`src/rtl/esfa_cell_sequencer.sv`:
```
// esfa_cell_sequencer: runs one ESFA command at a time against the cell
// array. It broadcasts the selector, index, value and metadata, then turns
// the per-cell hit flags into one response where the lowest index wins.
//
// Ports:
//   clk, reset               clock, synchronous active-low reset
//   cmd_valid/ready, cmd_*   command handshake and operands
//   rsp_valid/ready, rsp_*   response handshake and result
//   cell_selector, cell_inserted_index, cell_inserted_value,
//   cell_metadata, cell_isMetadata      registered broadcast to all cells
//   cell_bool, cell_result_value, cell_context   per-cell returns
//
// Build option: define ESFA_SEQ_MULTIHIT_EN to enable rsp_multi.
// Without it, rsp_multi is tied to 0.

module esfa_cell_sequencer #(
    parameter int NUM_CELLS = 8
) (
    input  logic                   clk,
    input  logic                   reset,
    input  logic                   cmd_valid,
    output logic                   cmd_ready,
    input  logic [2:0]             cmd_op,
    input  logic [7:0]             cmd_array,
    input  logic [7:0]             cmd_index,
    input  logic [7:0]             cmd_value,
    output logic                   rsp_valid,
    input  logic                   rsp_ready,
    output logic                   rsp_hit,
    output logic [7:0]             rsp_value,
    output logic [7:0]             rsp_context,
    output logic [7:0]             rsp_cell,
    output logic                   rsp_multi,
    output logic [7:0]             cell_selector,
    output logic [7:0]             cell_inserted_index,
    output logic [7:0]             cell_inserted_value,
    output logic [7:0]             cell_metadata,
    output logic                   cell_isMetadata,
    input  logic [NUM_CELLS-1:0]   cell_bool,
    input  logic [NUM_CELLS*8-1:0] cell_result_value,
    input  logic [NUM_CELLS*8-1:0] cell_context
);

    localparam logic [2:0] S_IDLE   = 3'd0;
    localparam logic [2:0] S_ISSUE  = 3'd1;
    localparam logic [2:0] S_SAMPLE = 3'd2;
    localparam logic [2:0] S_WRITE  = 3'd3;
    localparam logic [2:0] S_RESP   = 3'd4;

    localparam logic [2:0] OP_INSERT = 3'd0;

    localparam logic [7:0] SEL_NOP    = 8'd8;
    localparam logic [7:0] SEL_WRITE  = 8'd0;
    localparam logic [7:0] SEL_INSERT = 8'd5;
    localparam logic [7:0] SEL_LOOKUP = 8'd1;
    localparam logic [7:0] SEL_ENCODE = 8'd2;
    localparam logic [7:0] SEL_ENRANK = 8'd6;

    logic [2:0] state_q, state_d;
    logic [2:0] op_q, op_d;
    logic [7:0] win_q, win_d;
    logic       wr_ph_q, wr_ph_d;
    logic [7:0] sel_q, sel_d;
    logic [7:0] idx_q, idx_d;
    logic [7:0] val_q, val_d;
    logic [7:0] meta_q, meta_d;
    logic       ismeta_q, ismeta_d;
    logic       rsp_hit_q, rsp_hit_d;
    logic [7:0] rsp_value_q, rsp_value_d;
    logic [7:0] rsp_context_q, rsp_context_d;
    logic [7:0] rsp_cell_q, rsp_cell_d;

    logic       hit_any;
    logic [7:0] hit_idx;
    logic [7:0] hit_val;
    logic [7:0] hit_ctx;

    // Walk from the top down so the lowest set index is the last to be
    // written and therefore wins.
    always_comb begin
        hit_any = 1'b0;
        hit_idx = 8'd0;
        hit_val = 8'd0;
        hit_ctx = 8'd0;
        for (int i = NUM_CELLS - 1; i >= 0; i--) begin
            if (cell_bool[i]) begin
                hit_any = 1'b1;
                hit_idx = 8'(i);
                hit_val = cell_result_value[i*8 +: 8];
                hit_ctx = cell_context[i*8 +: 8];
            end
        end
    end

`ifdef ESFA_SEQ_MULTIHIT_EN
    logic rsp_multi_q, rsp_multi_d;
    logic hit_multi;
    logic seen;

    // Flags a second set bit; no full population count is needed.
    always_comb begin
        hit_multi = 1'b0;
        seen      = 1'b0;
        for (int i = 0; i < NUM_CELLS; i++) begin
            if (cell_bool[i]) begin
                if (seen) hit_multi = 1'b1;
                seen = 1'b1;
            end
        end
    end

    assign rsp_multi = rsp_multi_q;
`else
    assign rsp_multi = 1'b0;
`endif

    always_comb begin
        state_d       = state_q;
        op_d          = op_q;
        win_d         = win_q;
        wr_ph_d       = wr_ph_q;
        sel_d         = SEL_NOP;
        idx_d         = idx_q;
        val_d         = val_q;
        meta_d        = meta_q;
        ismeta_d      = ismeta_q;
        rsp_hit_d     = rsp_hit_q;
        rsp_value_d   = rsp_value_q;
        rsp_context_d = rsp_context_q;
        rsp_cell_d    = rsp_cell_q;
`ifdef ESFA_SEQ_MULTIHIT_EN
        rsp_multi_d   = rsp_multi_q;
`endif
        case (state_q)
            S_IDLE: begin
                if (cmd_valid) begin
                    op_d          = cmd_op;
                    rsp_hit_d     = 1'b0;
                    rsp_value_d   = 8'd0;
                    rsp_context_d = 8'd0;
                    rsp_cell_d    = 8'd0;
`ifdef ESFA_SEQ_MULTIHIT_EN
                    rsp_multi_d   = 1'b0;
`endif
                    if (cmd_op[2]) begin
                        // Reserved op: answer at once with an empty result.
                        state_d = S_RESP;
                    end else begin
                        state_d  = S_ISSUE;
                        ismeta_d = 1'b1;
                        idx_d    = cmd_index;
                        val_d    = cmd_value;
                        meta_d   = (cmd_op == OP_INSERT) ? 8'd0 : cmd_array;
                        unique case (cmd_op[1:0])
                            2'd0: sel_d = SEL_INSERT;
                            2'd1: sel_d = SEL_LOOKUP;
                            2'd2: sel_d = SEL_ENCODE;
                            2'd3: sel_d = SEL_ENRANK;
                        endcase
                    end
                end
            end
            S_ISSUE: begin
                state_d = S_SAMPLE;
            end
            S_SAMPLE: begin
                if (op_q == OP_INSERT) begin
                    if (hit_any) begin
                        sel_d   = SEL_WRITE;
                        meta_d  = hit_idx;
                        win_d   = hit_idx;
                        wr_ph_d = 1'b0;
                        state_d = S_WRITE;
                    end else begin
                        state_d = S_RESP;
                    end
                end else begin
                    rsp_hit_d     = hit_any;
                    rsp_cell_d    = hit_idx;
                    rsp_value_d   = hit_val;
                    rsp_context_d = hit_ctx;
`ifdef ESFA_SEQ_MULTIHIT_EN
                    rsp_multi_d   = hit_multi;
`endif
                    state_d       = S_RESP;
                end
            end
            S_WRITE: begin
                // First cycle lets the cell capture selector 0; the
                // second one closes out with the response.
                if (!wr_ph_q) begin
                    wr_ph_d = 1'b1;
                end else begin
                    rsp_hit_d     = 1'b1;
                    rsp_cell_d    = win_q;
                    rsp_value_d   = win_q;
                    rsp_context_d = win_q;
                    state_d       = S_RESP;
                end
            end
            S_RESP: begin
                if (rsp_ready) state_d = S_IDLE;
            end
            default: begin
                state_d = S_IDLE;
            end
        endcase
    end

    always_ff @(posedge clk) begin
        if (!reset) begin
            state_q       <= S_IDLE;
            op_q          <= 3'd0;
            win_q         <= 8'd0;
            wr_ph_q       <= 1'b0;
            sel_q         <= SEL_NOP;
            idx_q         <= 8'd0;
            val_q         <= 8'd0;
            meta_q        <= 8'd0;
            ismeta_q      <= 1'b0;
            rsp_hit_q     <= 1'b0;
            rsp_value_q   <= 8'd0;
            rsp_context_q <= 8'd0;
            rsp_cell_q    <= 8'd0;
`ifdef ESFA_SEQ_MULTIHIT_EN
            rsp_multi_q   <= 1'b0;
`endif
        end else begin
            state_q       <= state_d;
            op_q          <= op_d;
            win_q         <= win_d;
            wr_ph_q       <= wr_ph_d;
            sel_q         <= sel_d;
            idx_q         <= idx_d;
            val_q         <= val_d;
            meta_q        <= meta_d;
            ismeta_q      <= ismeta_d;
            rsp_hit_q     <= rsp_hit_d;
            rsp_value_q   <= rsp_value_d;
            rsp_context_q <= rsp_context_d;
            rsp_cell_q    <= rsp_cell_d;
`ifdef ESFA_SEQ_MULTIHIT_EN
            rsp_multi_q   <= rsp_multi_d;
`endif
        end
    end

    assign cmd_ready           = (state_q == S_IDLE);
    assign rsp_valid           = (state_q == S_RESP);
    assign rsp_hit             = rsp_hit_q;
    assign rsp_value           = rsp_value_q;
    assign rsp_context         = rsp_context_q;
    assign rsp_cell            = rsp_cell_q;
    assign cell_selector       = sel_q;
    assign cell_inserted_index = idx_q;
    assign cell_inserted_value = val_q;
    assign cell_metadata       = meta_q;
    assign cell_isMetadata     = ismeta_q;

endmodule

```
`config.mk`:
```
export PLATFORM = ihp-sg13g2
export DESIGN_NAME = esfa_cell_sequencer
export DESIGN_NICKNAME = d
export VERILOG_FILES = /design/src/rtl/esfa_cell_sequencer.sv
export SDC_FILE = /design/constraint.sdc
export NUM_CORES = 1
export LEC_CHECK = 0
export BUFFER_PORTS_ARGS = -buffer_cell sg13g2_buf_2
export CAP_MARGIN = 25
export CORE_ASPECT_RATIO = 0.75
export CORE_MARGIN = 22
export CORE_UTILIZATION = 48
export DETAILED_ROUTE_END_ITERATION = 16
export MAX_ROUTING_LAYER = Metal4
export PLACE_DENSITY = 0.8
export SLEW_MARGIN = 20
export SYNTH_ARGS = -nofsm -noshare
export SYNTH_HDL_FRONTEND = slang
export SYNTH_SLANG_ARGS = --single-unit
```
`constraint.sdc`:
```
create_clock -name clk -period 1.5 [get_ports clk]
set_input_delay 0.075 -clock clk [delete_from_list [all_inputs] [get_ports clk]]
set_output_delay 0.075 -clock clk [all_outputs]
set_load 0.02 [all_outputs]
```
* Yosys cells after proc, flatten, opt, wreduce, memory -nomap -nowiden
Cells that the tools add are included.
Cells by class: magnitude comparators 0, mux-type cells 66, bitwise operators 1, div/mod/pow operators 0, add/subtract/negate cells 0, reduce and logical (&&, ||, !) cells 14, multiply operators 0, shift-type cells 0, equality and inequality tests 14
Operators with widths (count):
- $mux W8 | 35
- $pmux W8 S3 | 3
- $pmux W8 S2 | 2
- $pmux W8 S4 | 1
- $mux W3 | 7
- $pmux W3 S5 | 1
- $mux W1 | 13
- $ne A2 B2 Y1 const B | 6
- $reduce_and A3 Y1 | 4
- $logic_not A3 Y1 | 3
- $mux W4 | 2
- $eq A3 B2 Y1 const B | 2
- $reduce_and A5 Y1 | 1
- $eq A2 B2 Y1 const B | 2
- $reduce_and A4 Y1 | 1
- $reduce_bool A2 Y1 | 2
- $eq A3 B1 Y1 const B | 1
- $eq A3 B3 Y1 const B | 1
- $pmux W1 S3 | 1
- $reduce_bool A3 Y1 | 1
- $eq A2 B1 Y1 const B | 1
- $logic_not A2 Y1 | 1
- $ne A2 B1 Y1 const B | 1
- $pmux W1 S2 | 1
- 2 further kinds | 2
Word-level totals: latch bits 0, output and inout bits 61, memories kept 0, input bits 167, word-level logic and storage cells 108, memory bits (read-only) 0, register bits after elaboration 73, memory bits (writable) 0

* Longest topological paths before layout
Gate-level depths: netlist of the first run.
depth after elaboration 11, gate-level depth with buffers 10, gate-level depth less buffers 5

* Worst setup path before layout of the first run
No wires, ideal clock.
path kind reg2reg, start point reg state_q[1], end point reg val_q[1] (netlist: cell_inserted_value[1]), clock period less this slack 1.100 ns, arrival 0.974 ns, stages on the path, launching flop included 11, library setup time 0.126 ns, setup slack 0.400 ns, data required time 1.374 ns, path buffers 5, cell sequence dfrbpq_1 -> buf_8 -> nor3_2 -> buf_8 -> nor2b_2 -> buf_8 -> nand2_2 -> buf_4 -> buf_4 -> nand2_1 -> a21oi_1
Between the ends: word-level cells in the longest chain between the ends 2
RTL lines:
- start: declaration | RTL line 59 | logic [2:0] state_q, state_d;
- start signal: assignment | RTL line 229 | state_q <= state_d;
- $logic_not A3 Y1
- via cmd_ready | RTL line 22 | output logic cmd_ready,
- $reduce_and A3 Y1 (no line)
- end signal: assignment | RTL line 235 | val_q <= val_d;
- end: declaration | RTL line 65 | logic [7:0] val_q, val_d;
The timed path passes the listed nets, and every way through them passes these cells. A chain may end at the register's enable or synchronous reset.

* Worst setup path after layout of the first run
start point reg state_q[1], end point reg rsp_cell_q[0] (netlist: rsp_cell[0])
Between the ends: word-level cells in the longest chain between the ends 3, elaborated cells between the ends (all ways) 9, those cells by class eq/ne (5); mux (1); reduce/logical (3)
RTL lines:
- $eq A3 B2 Y1 / $logic_not A3 Y1 (equally long branches) | RTL line 134 | case (state_q)
- $ne A2 B2 Y1 (no line) / $reduce_bool A3 Y1 (equally long branches)
- $reduce_and A4 Y1 (no line)
- end signal: assignment | RTL line 241 | rsp_cell_q <= rsp_cell_d;
- end: declaration | RTL line 71 | logic [7:0] rsp_cell_q, rsp_cell_d;
Several ways; a longest one is shown, not always the timed one.

==> results.cfg, run 1 <==
[sta]
setup_viol = 0
fin_ws_ns = 0.203
drv_fanout = 1
rsz0062_at_grt = false
hold_viol_final = 0
fin_setup_tns_ns = 0
fmax_ghz = 0.771
worst_pin_slew_ns = 0.326
fin_crit_ns = 1.30
slew_headroom_pct = 87.0
hold_slack_ns = 0.0163
finClkSkew_ns = 0.00728
slew_violations = 0
finalCritPeriodShare_pct = 86.5

[drt]
dr_wl_metal3_um = 9390
initialDrtViolationCount = 388
dr.max_layer_used = Metal4
route.detailed.drc = 0
totalWireLength_um = 22400
drt-vias-per-instance = 5.67
route.metal4.wl_um = 897
drtAntennaViolNets = 0
vias = 4678
drt-wirelength-per-cell_um = 27.2
firstDrtPassIters = 4
wirelength_metal2_um = 12100

[synthesis]
synth-simple-area-share_pct = 26.3
ys.flop_type = dfrbpq_1
synth.area.mux_share_pct = 0.253
synth.largest_area_cell = dfrbpq_1
synth-xor-area-share_pct = 0.202
yosys_register_bits = 59
post_synth.cell_area_avg_um2 = 14.1
synth_comb_area_leader = simple AND/OR/NAND/NOR gates
ys_warn_count = 1
synth_area_leaders = dfrbpq_1 40%, a21oi_1 7.5%, a221oi_1 5.5%, nand2_1 4.7%, o21ai_1 4.4%
synth_cell_type_count = 36
ys_seq_area_share_pct = 40.3
syn_area_um2 = 7180
synth-compound-area-share_pct = 22.9
synth_top_area_share_pct = 40.3
synthCells = 508

[critical_path]
critical-path-top-delay-family = simple AND/OR/NAND/NOR gates
critPathKind = reg -> reg
slowest_stage = dfrbpq_1
crit_path_end_kind = flip-flop
rr_worst_depth = 6
crit_chain = nand2b_1 > nor3_2 > nand2b_1 > buf_1 > o21ai_1 > a21oi_1
cp-start-kind = flip-flop
slowest_delay_ns = 0.26
cp.arrival_ns = 1.46
worst_path_most_repeated_cell = nand2b_1
worstPathRequired_ns = 1.66
critPathMaxFanout = 8
critPathBufInv = 1
crit_cells = 6

[power_and_ir_drop]
p_int_mw = 4.29
clkPwrFrac_pct = 40.4
leakage_nw = 320
p_sw_mw = 1.14
ir_drop_mv = 5.42
power.density_nw_per_um2 = 515
finalPower_mw = 5.43
p_comb_share_pct = 16.3
switching_share_pct = 21.1
p_seq_share_pct = 43.3

[clock_tree]
clockRootBuffer = buf_8
htree_levels = 4
cts_setup_buffers = 0
tritoncts = done
cts-resized-gates = 0
cts_buffers = 17
cts.sinks = 59
hold_buffers = 19
clock_latency_ns = 0.29
ctsLongestPathBuffers = 2
clk_pin_slew_ns = 0.03

[run_status]
violations = fanout limit
status = complete, but fails checks

[floorplan]
rows = 27
taps = 0
die_w_um = 185
num_io_pins = 228
die_area_um2 = 27800
core-area_um2 = 14400
die_h_um = 150
start_util_pct = 49.8

[grt]
gr-total-overflow = 0
grt_pass1_vias = 4681
grt_usage_pct = 14.8
grt_max_degree = 17
grt_pass1_wl_um = 32700
antenna_found_initial = 0

[placement]
gp_congestion = 0.716
post-place-ws_ns = 0.231
hpwl_um = 18600
numPortBuffers = 217
place_area_um2 = 9460
place_inst = 784

[final_layout]
fillers = 677
layout-drive-gt1-share_pct = 30.9
syn2layout_area_growth_pct = 46.9
fin_util_pct = 73.2
fin_cells = 825
multiInputGateArea_um2 = 3560
finalNetCount = 989
ff_latch_area_um2 = 2890
stdcell_area_um2 = 10500
antenna_cells = 0

[job]
cap_violations = 0

[hold_path]
worstHoldPathCells = 3
hold_path.class = in -> reg
[final timing paths]
path / start / end / slack [ns]
max: state_q[1] / rsp_cell[0] / 0.20
min: reset / cell_metadata[1] / 0.02
max reg2reg: state_q[1] / rsp_cell[0] / 0.20
min reg2reg: rsp_value[5] / rsp_value[5] / 0.29
[layout make-up]
| type | count | share of cell area (%) |
|---|---|---|
| Tie cell | 69 | 4.75 |
| Sequential cell | 59 | 27.4 |
| Inverter | 31 | 1.60 |
| Clock inverter | 5 | 0.258 |
| Timing Repair Buffer | 283 | 25.1 |
| Multi-Input combinational cell | 361 | 33.8 |
| Clock buffer | 17 | 7.11 |
[worst register-to-register path, delay by kind of cell (launching register included)]
kind / cells / stage delay (ns)
AOI/OAI and AO/OA: 2 / 0.15
buffers and inverters: 1 / 0.16
DFF: 1 / 0.26
and+or+nand+nor: 3 / 0.61
[registers in the layout, summed over array words and instances, names as in the netlist]
name and cells:
state_q 3, rsp_context 8, wr_ph_q 1, win_q 3, cell_metadata 8, cell_inserted_value 8
cell_inserted_index 8, rsp_value 8, rsp_cell 3, cell_isMetadata 1, op_q 3, cell_selector 4
rsp_hit 1
[cell families after synthesis]
group	count (synthesis)
simple gates	204
xor+xnor	1
mux	1
compound gates	155
buf+inv	86
flops	59
other cells	2
[power by group through the flow]
stage               logic [mW]  clock network [mW]  registers (mW)
global route             0.960                2.29            2.36
global placement         0.815                   0            2.37
detailed placement       0.837                   0            2.37
finish                   0.884                2.19            2.35
CTS                      0.874                2.22            2.35
floorplan                0.472                   0            2.42
[cells in the mapped netlist, types with 2 or more instances]
master,instances
a21o_1,11
a21oi_1,59
a21oi_2,2
a221oi_1,27
a22oi_1,20
and2_1,14
and3_1,3
buf_1,29
buf_2,15
buf_4,7
buf_8,4
dfrbpq_1,59
inv_1,31
nand2_1,46
nand2_2,2
nand2b_1,14
nand3_1,27
nand3b_1,6
nand4_1,2
nor2_1,14
nor2_2,3
nor2b_1,29
nor2b_2,4
nor3_1,13
nor3_2,2
nor4_1,15
nor4_2,2
o21ai_1,35
or2_1,4
or3_1,3
[per-layer routing]
layer   track usage [%]  vias up
Metal1                -     2392
Metal4           0.0832        0
Metal3             15.8      155
Metal2             28.3     2131
Metal5                -        -
[cells in the final DEF, fill, tap and decap left out, types with 15 or more instances in the layout]
cell type,instances
buf_2,221
a21oi_1,59
dfrbpq_1,59
tiehi,59
nand2_1,46
buf_1,42
inv_1,36
o21ai_1,35
nor2b_1,29
a221oi_1,27
nand3_1,27
a22oi_1,20
dlygate4sd3_1,19
buf_16,16
nor4_1,15
Note: power is estimated with default switching activity, not from simulation.
==> run 2, diff against run 1 <==
--- a/config.mk
+++ b/config.mk
@@ -5,14 +5,15 @@
 export SDC_FILE = /design/constraint.sdc
 export NUM_CORES = 1
 export LEC_CHECK = 0
+export ABC_AREA = 1
+export ABC_CLOCK_PERIOD_IN_PS = 1500
 export BUFFER_PORTS_ARGS = -buffer_cell sg13g2_buf_2
 export CAP_MARGIN = 25
 export CORE_ASPECT_RATIO = 0.75
 export CORE_MARGIN = 22
 export CORE_UTILIZATION = 48
 export DETAILED_ROUTE_END_ITERATION = 16
-export MAX_ROUTING_LAYER = Metal4
-export PLACE_DENSITY = 0.8
+export PLACE_DENSITY = 0.81
 export SLEW_MARGIN = 20
 export SYNTH_ARGS = -nofsm -noshare
 export SYNTH_HDL_FRONTEND = slang
==> run 2 against run 1 <==
Against the previous run:
- the run still ends with fanout limit unresolved
- count of clock-buffer cells in the layout is the same
- via count grew 0.62%
- critical path depth grew 3
- non-clock buffer count shrank 13
- total power grew 6.3%
- design area shrank 0.69%
- cell count grew 4.2%
- setup slack lost 0.082 ns
- critical path type unchanged
- critical endpoint is now rsp_value[1]
- largest cell class unchanged
==> results.cfg, run 2 <==
[run_status]
status = complete, but fails checks
violations = fanout limit

[final_layout]
fin_util_pct = 72.9
antenna_cells = 0
syn2layout_area_growth_pct = 46.7
layout-drive-gt1-share_pct = 31.3
stdcell_area_um2 = 10500
finalNetCount = 1024
final_common_cell = buf_2
layout_common_cells = 220 x buf_2, 90 x inv_1, 79 x a21oi_1

[grt]
grt_pass1_wl_um = 34300
grtUsagemetal4_pct = 0.401
grt_use_metal3_pct = 17.4
grt_pass1_vias = 4861
grt_util_metal2_pct = 28.1
antenna_found_initial = 0
grt_usage_pct = 11.1
grt_max_degree = 17
gr-total-overflow = 0
grt-busiest-layer = Metal2

[placement]
hpwl_um = 18900
numPortBuffers = 217
place_area_um2 = 9360
gp_congestion = 0.611

[synthesis]
post_synth.cell_area_avg_um2 = 13.2
synth_area_leaders = dfrbpq_1 41%, a21oi_1 10%, o21ai_1 8.8%, nand2_1 6.7%, inv_1 6.6%
synth_common_cells = 86 x inv_1, 79 x a21oi_1, 69 x o21ai_1
ys_seq_area_share_pct = 40.5
ys.flop_type = dfrbpq_1
synth.largest_area_cell = dfrbpq_1
synthCells = 541
synth_top_area_share_pct = 40.5
ys_warn_count = 1
yosys_register_bits = 59
synth.most_common_cell = inv_1
syn_area_um2 = 7140
synth_cell_type_count = 28

[sta]
slew_headroom_pct = 88.9
hold_viol_final = 0
worst_pin_slew_ns = 0.278
slew_violations = 0
finalCritPeriodShare_pct = 91.9
drv_fanout = 1
finClkSkew_ns = 0.00615
fmax_ghz = 0.725
setup_viol = 0
hold_slack_ns = 0.0326
fin_crit_ns = 1.38

[critical_path]
slowest_stage = dfrbpq_1
r2r_setup_slack_ns = 0.12
timing.rr.end = rsp_value[1]
crit_path_end_kind = flip-flop
worst_path_most_repeated_cell = nand2_2
critPathKind = reg -> reg
cp.arrival_ns = 1.53
worstPathRequired_ns = 1.65
crit_chain = inv_1 > nand2_2 > inv_4 > a22oi_1 > nand2_2 > inv_2 > buf_1 > o21ai_1 > a21oi_1
critPathMaxFanout = 8
slowest_delay_ns = 0.21
cp-start-kind = flip-flop
rr_worst_depth = 9
reg2reg_from = state_q[0]

[floorplan]
die_h_um = 150
rows = 27
core-area_um2 = 14400
num_io_pins = 228
taps = 0
start_util_pct = 49.7
die_area_um2 = 27600
die_w_um = 185

[hold_path]
worstHoldPathCells = 3
hold_start = cmd_op[0]
hold_path.class = in -> reg
worst_hold_path.endpoint = cell_selector[2]

[power_and_ir_drop]
leakage_nw = 318
ir_drop_mv = 9.30
finalPower_mw = 5.78
power.density_nw_per_um2 = 552

[drt]
initialDrtViolationCount = 337
route.detailed.drc = 0
drt-wirelength-per-cell_um = 26.5
drtAntennaViolNets = 0
vias = 4707
drt-vias-per-instance = 5.47
firstDrtPassIters = 5
totalWireLength_um = 22800

[clock_tree]
clk_pin_slew_ns = 0.03
tritoncts = done
clock_latency_ns = 0.29
clockRootBuffer = buf_8
cts_setup_buffers = 0
ctsLongestPathBuffers = 2
cts_buffers = 17
htree_levels = 4
cts.sinks = 59

[job]
cap_violations = 0
==> run 2: cell count changes after synthesis, moves of 16 or more <==
cell      previous run  this run
a21oi_1             59        79
a221oi_1            27        11
inv_1               31        86
nand2_1             46        66
nor2b_1             29        12
o21ai_1             35        69
==> run 2: kinds of logic after synthesis <==
logic type             Yosys count  synth area share, %
buffers and inverters          130                 13.6
flip-flops                      59                 40.5
AO/OA/AOI/OAI                  193                 26.7
XOR/XNOR                         1                0.203
other                            2                0.203
AND/OR/NAND/NOR                156                 18.8
==> run 2: worst max path at each step <==
stage / cells past startpoint / endpoint / slack, ns / from
6_report: 9 / rsp_value[1] / 0.12 / state_q[0]
5_1_grt: 9 / rsp_value[1] / -0.002 / state_q[0]
4_1_cts: 9 / rsp_value[1] / 0.04 / state_q[0]
3_5_place_dp: 9 / rsp_value[1] / 0.12 / state_q[0]
3_3_place_gp: 9 / rsp_context[6] / 0.26 / state_q[0]
2_1_floorplan: 9 / cell_inserted_index[2] / 0.44 / state_q[2]
==> run 2: layer usage <==
layer   wire [um]  vias to the layer above
Metal1          -                     2390
Metal2      11700                     2145
Metal3      10000                      172
Metal4       1080                        0
Metal5          0                        -
==> run 2: cell type report <==
| class | instances | area (um2) |
|---|---|---|
| Sequential cell | 59 | 2890 |
| Clock inverter | 5 | 27.2 |
| Multi-Input combinational cell | 350 | 3260 |
| Tie cell | 69 | 501 |
| Clock buffer | 17 | 749 |
| Fill cell | 698 | 3880 |
| Timing Repair Buffer | 270 | 2540 |
| Inverter | 90 | 503 |
==> run 2: worst max-delay path: cells and delay by family (launching register included) <==
| family | cells | cell delay, ns |
|---|---|---|
| buffers and inverters | 4 | 0.45 |
| DFF | 1 | 0.21 |
| and+or+nand+nor | 2 | 0.29 |
| AOI/OAI and AO/OA | 3 | 0.30 |
==> run 2: where the power goes <==
group,internal [mW],switching [mW]
registers,2.40,0.0745
clock network,1.60,0.594
logic,0.433,0.672
total,4.44,1.34
==> run 2: timing repair <==
action	CTS	global route
hold buffers	20	0
gates resized for setup	0	2
endpoints found under the hold margin	20	0
endpoints found under the setup margin	0	2
==> run 2: through the flow <==
step | cells | setup WS (ns) | TNS (ns)
detailed placement | 818 | 0.117 | 0
global placement | 818 | 0.260 | 0
finish | 860 | 0.121 | 0
floorplan | 608 | 0.440 | 0
global route | 860 | -0.00204 | -0.00204
CTS | 860 | 0.0419 | 0
==> run 3, diff against run 2 <==
--- a/config.mk
+++ b/config.mk
@@ -14,6 +14,7 @@
 export CORE_UTILIZATION = 48
 export DETAILED_ROUTE_END_ITERATION = 16
 export PLACE_DENSITY = 0.81
+export RECOVER_POWER = 25
 export SLEW_MARGIN = 20
 export SYNTH_ARGS = -nofsm -noshare
 export SYNTH_HDL_FRONTEND = slang
==> run 3 against run 2 <==
Against the previous run:
- the flow still finishes with violations (fanout limit)
- count of clock-buffer cells in the layout did not move
- first-iteration DRC count fell by 0.89%
- critical endpoint unchanged
- clock power is essentially flat
- critical path depth unchanged
- largest power group unchanged
- core utilization shrank 0.34 points
==> results.cfg, run 3 (synthesized netlist as in run 2, its figures left out) <==
[floorplan]
die_area_um2 = 27600
die_h_um = 150
num_io_pins = 228
core-area_um2 = 14400
rows = 27
taps = 0
start_util_pct = 49.7
die_w_um = 185

[placement]
place_inst = 818
post-place-ws_ns = 0.117
place_area_um2 = 9360
numPortBuffers = 217
hpwl_um = 18900
gp_congestion = 0.611

[final_layout]
stdcell_area_um2 = 10400
fin_util_pct = 72.6
fin_cells = 860
antenna_cells = 0
layout-drive-gt1-share_pct = 28.1
final_common_cell = buf_2
ff_latch_area_um2 = 2890
multiInputGateArea_um2 = 3260
fillers = 709
finalNetCount = 1024
layout_common_cells = 193 x buf_2, 90 x inv_1, 79 x a21oi_1
syn2layout_area_growth_pct = 46.0

[drt]
firstDrtPassIters = 5
drtAntennaViolNets = 0
totalWireLength_um = 22800
route.detailed.drc = 0
initialDrtViolationCount = 334
vias = 4700
drt-wirelength-per-cell_um = 26.5
drt-vias-per-instance = 5.47

[critical_path]
critPathCapture = rsp_value[1]
crit_path_end_kind = flip-flop
rr_worst_depth = 9
cp.arrival_ns = 1.52
crit_start = state_q[0]
worstPathRequired_ns = 1.65
r2r_setup_slack_ns = 0.14
timing.rr.end = rsp_value[1]
reg2reg_from = state_q[0]
critPathKind = reg -> reg
cp-start-kind = flip-flop
critPathMaxFanout = 8

[sta]
worst_pin_slew_ns = 0.278
setup_viol = 0
slew_headroom_pct = 88.9
drv_fanout = 1
fin_crit_ns = 1.36
hold_viol_final = 0
fin_ws_ns = 0.139
fmax_ghz = 0.735
finalCritPeriodShare_pct = 90.8
slew_violations = 0
finClkSkew_ns = 0.00535
fin_setup_tns_ns = 0

[power_and_ir_drop]
ir_drop_mv = 9.36
leakage_nw = 317
power.density_nw_per_um2 = 553

[clock_tree]
htree_levels = 4
clockRootBuffer = buf_8
clock_latency_ns = 0.29
cts.sinks = 59
cts_setup_buffers = 0
clk_pin_slew_ns = 0.03
tritoncts = done
cts_buffers = 17
ctsLongestPathBuffers = 2

[grt]
grt_max_degree = 17
grt_usage_pct = 11.1
antenna_found_initial = 0
grt_pass1_wl_um = 34300
grt_pass1_vias = 4861
gr-total-overflow = 0

[hold_path]
hold_path.class = in -> reg

[run_status]
status = complete, but fails checks
violations = fanout limit

[job]
cap_violations = 0
run 3: per-layer routing:
metal	track usage [%]	wire (um)
Metal5	0	0
Metal3	17.4	10000
Metal2	28.1	11600
Metal4	0.401	1140
run 3: cell type report:
class	instances	area share, %
Multi-Input combinational cell	350	31.3
Sequential cell	59	27.7
Timing Repair Buffer	270	23.9
Clock buffer	17	7.19
Inverter	90	4.82
Tie cell	69	4.81
Clock inverter	5	0.261
run 3: repair_timing:
item,in CTS,in global routing
gates resized for setup,0,2
hold buffers,20,0
endpoints found under the hold margin,20,0
endpoints found under the setup margin,0,2
run 3: worst min-delay path by stage:
| stage | cells past startpoint | slack (ns) | start | to |
|---|---|---|---|---|
| 6_report | 3 | 0.03 | cmd_op[0] | cell_selector[2] |
| 5_1_grt | 3 | 0.03 | cmd_op[0] | cell_selector[2] |
| 4_1_cts | 3 | 0.005 | cmd_op[0] | cell_selector[2] |
| 3_5_place_dp | 2 | 0.23 | cmd_op[1] | cell_selector[0] |
| 3_3_place_gp | 2 | 0.23 | cmd_op[1] | cell_selector[0] |
| 2_1_floorplan | 1 | 0.13 | cmd_op[1] | cell_selector[0] |
run 3: metrics by stage:
step	hold slack (ns)	power, mW
finish	0.0336	5.76
global route	0.0341	5.97
floorplan	0.134	3.14
detailed placement	0.231	3.53
global placement	0.233	3.49
CTS	0.00541	5.79
run 3: worst max-delay path, stage by stage (launching register included):
cell and delay (ns):
dfrbpq_1 0.21, inv_1 0.11, nand2_2 0.13, inv_4 0.07
a22oi_1 0.10, nand2_2 0.15, inv_2 0.12, buf_1 0.15
o21ai_1 0.10, a21oi_1 0.09
run 3: power by group:
part           total (mW)  internal, mW  switching, mW
Combinational        1.08         0.415          0.669
Sequential           2.48          2.40         0.0744
Clock                2.20          1.60          0.597
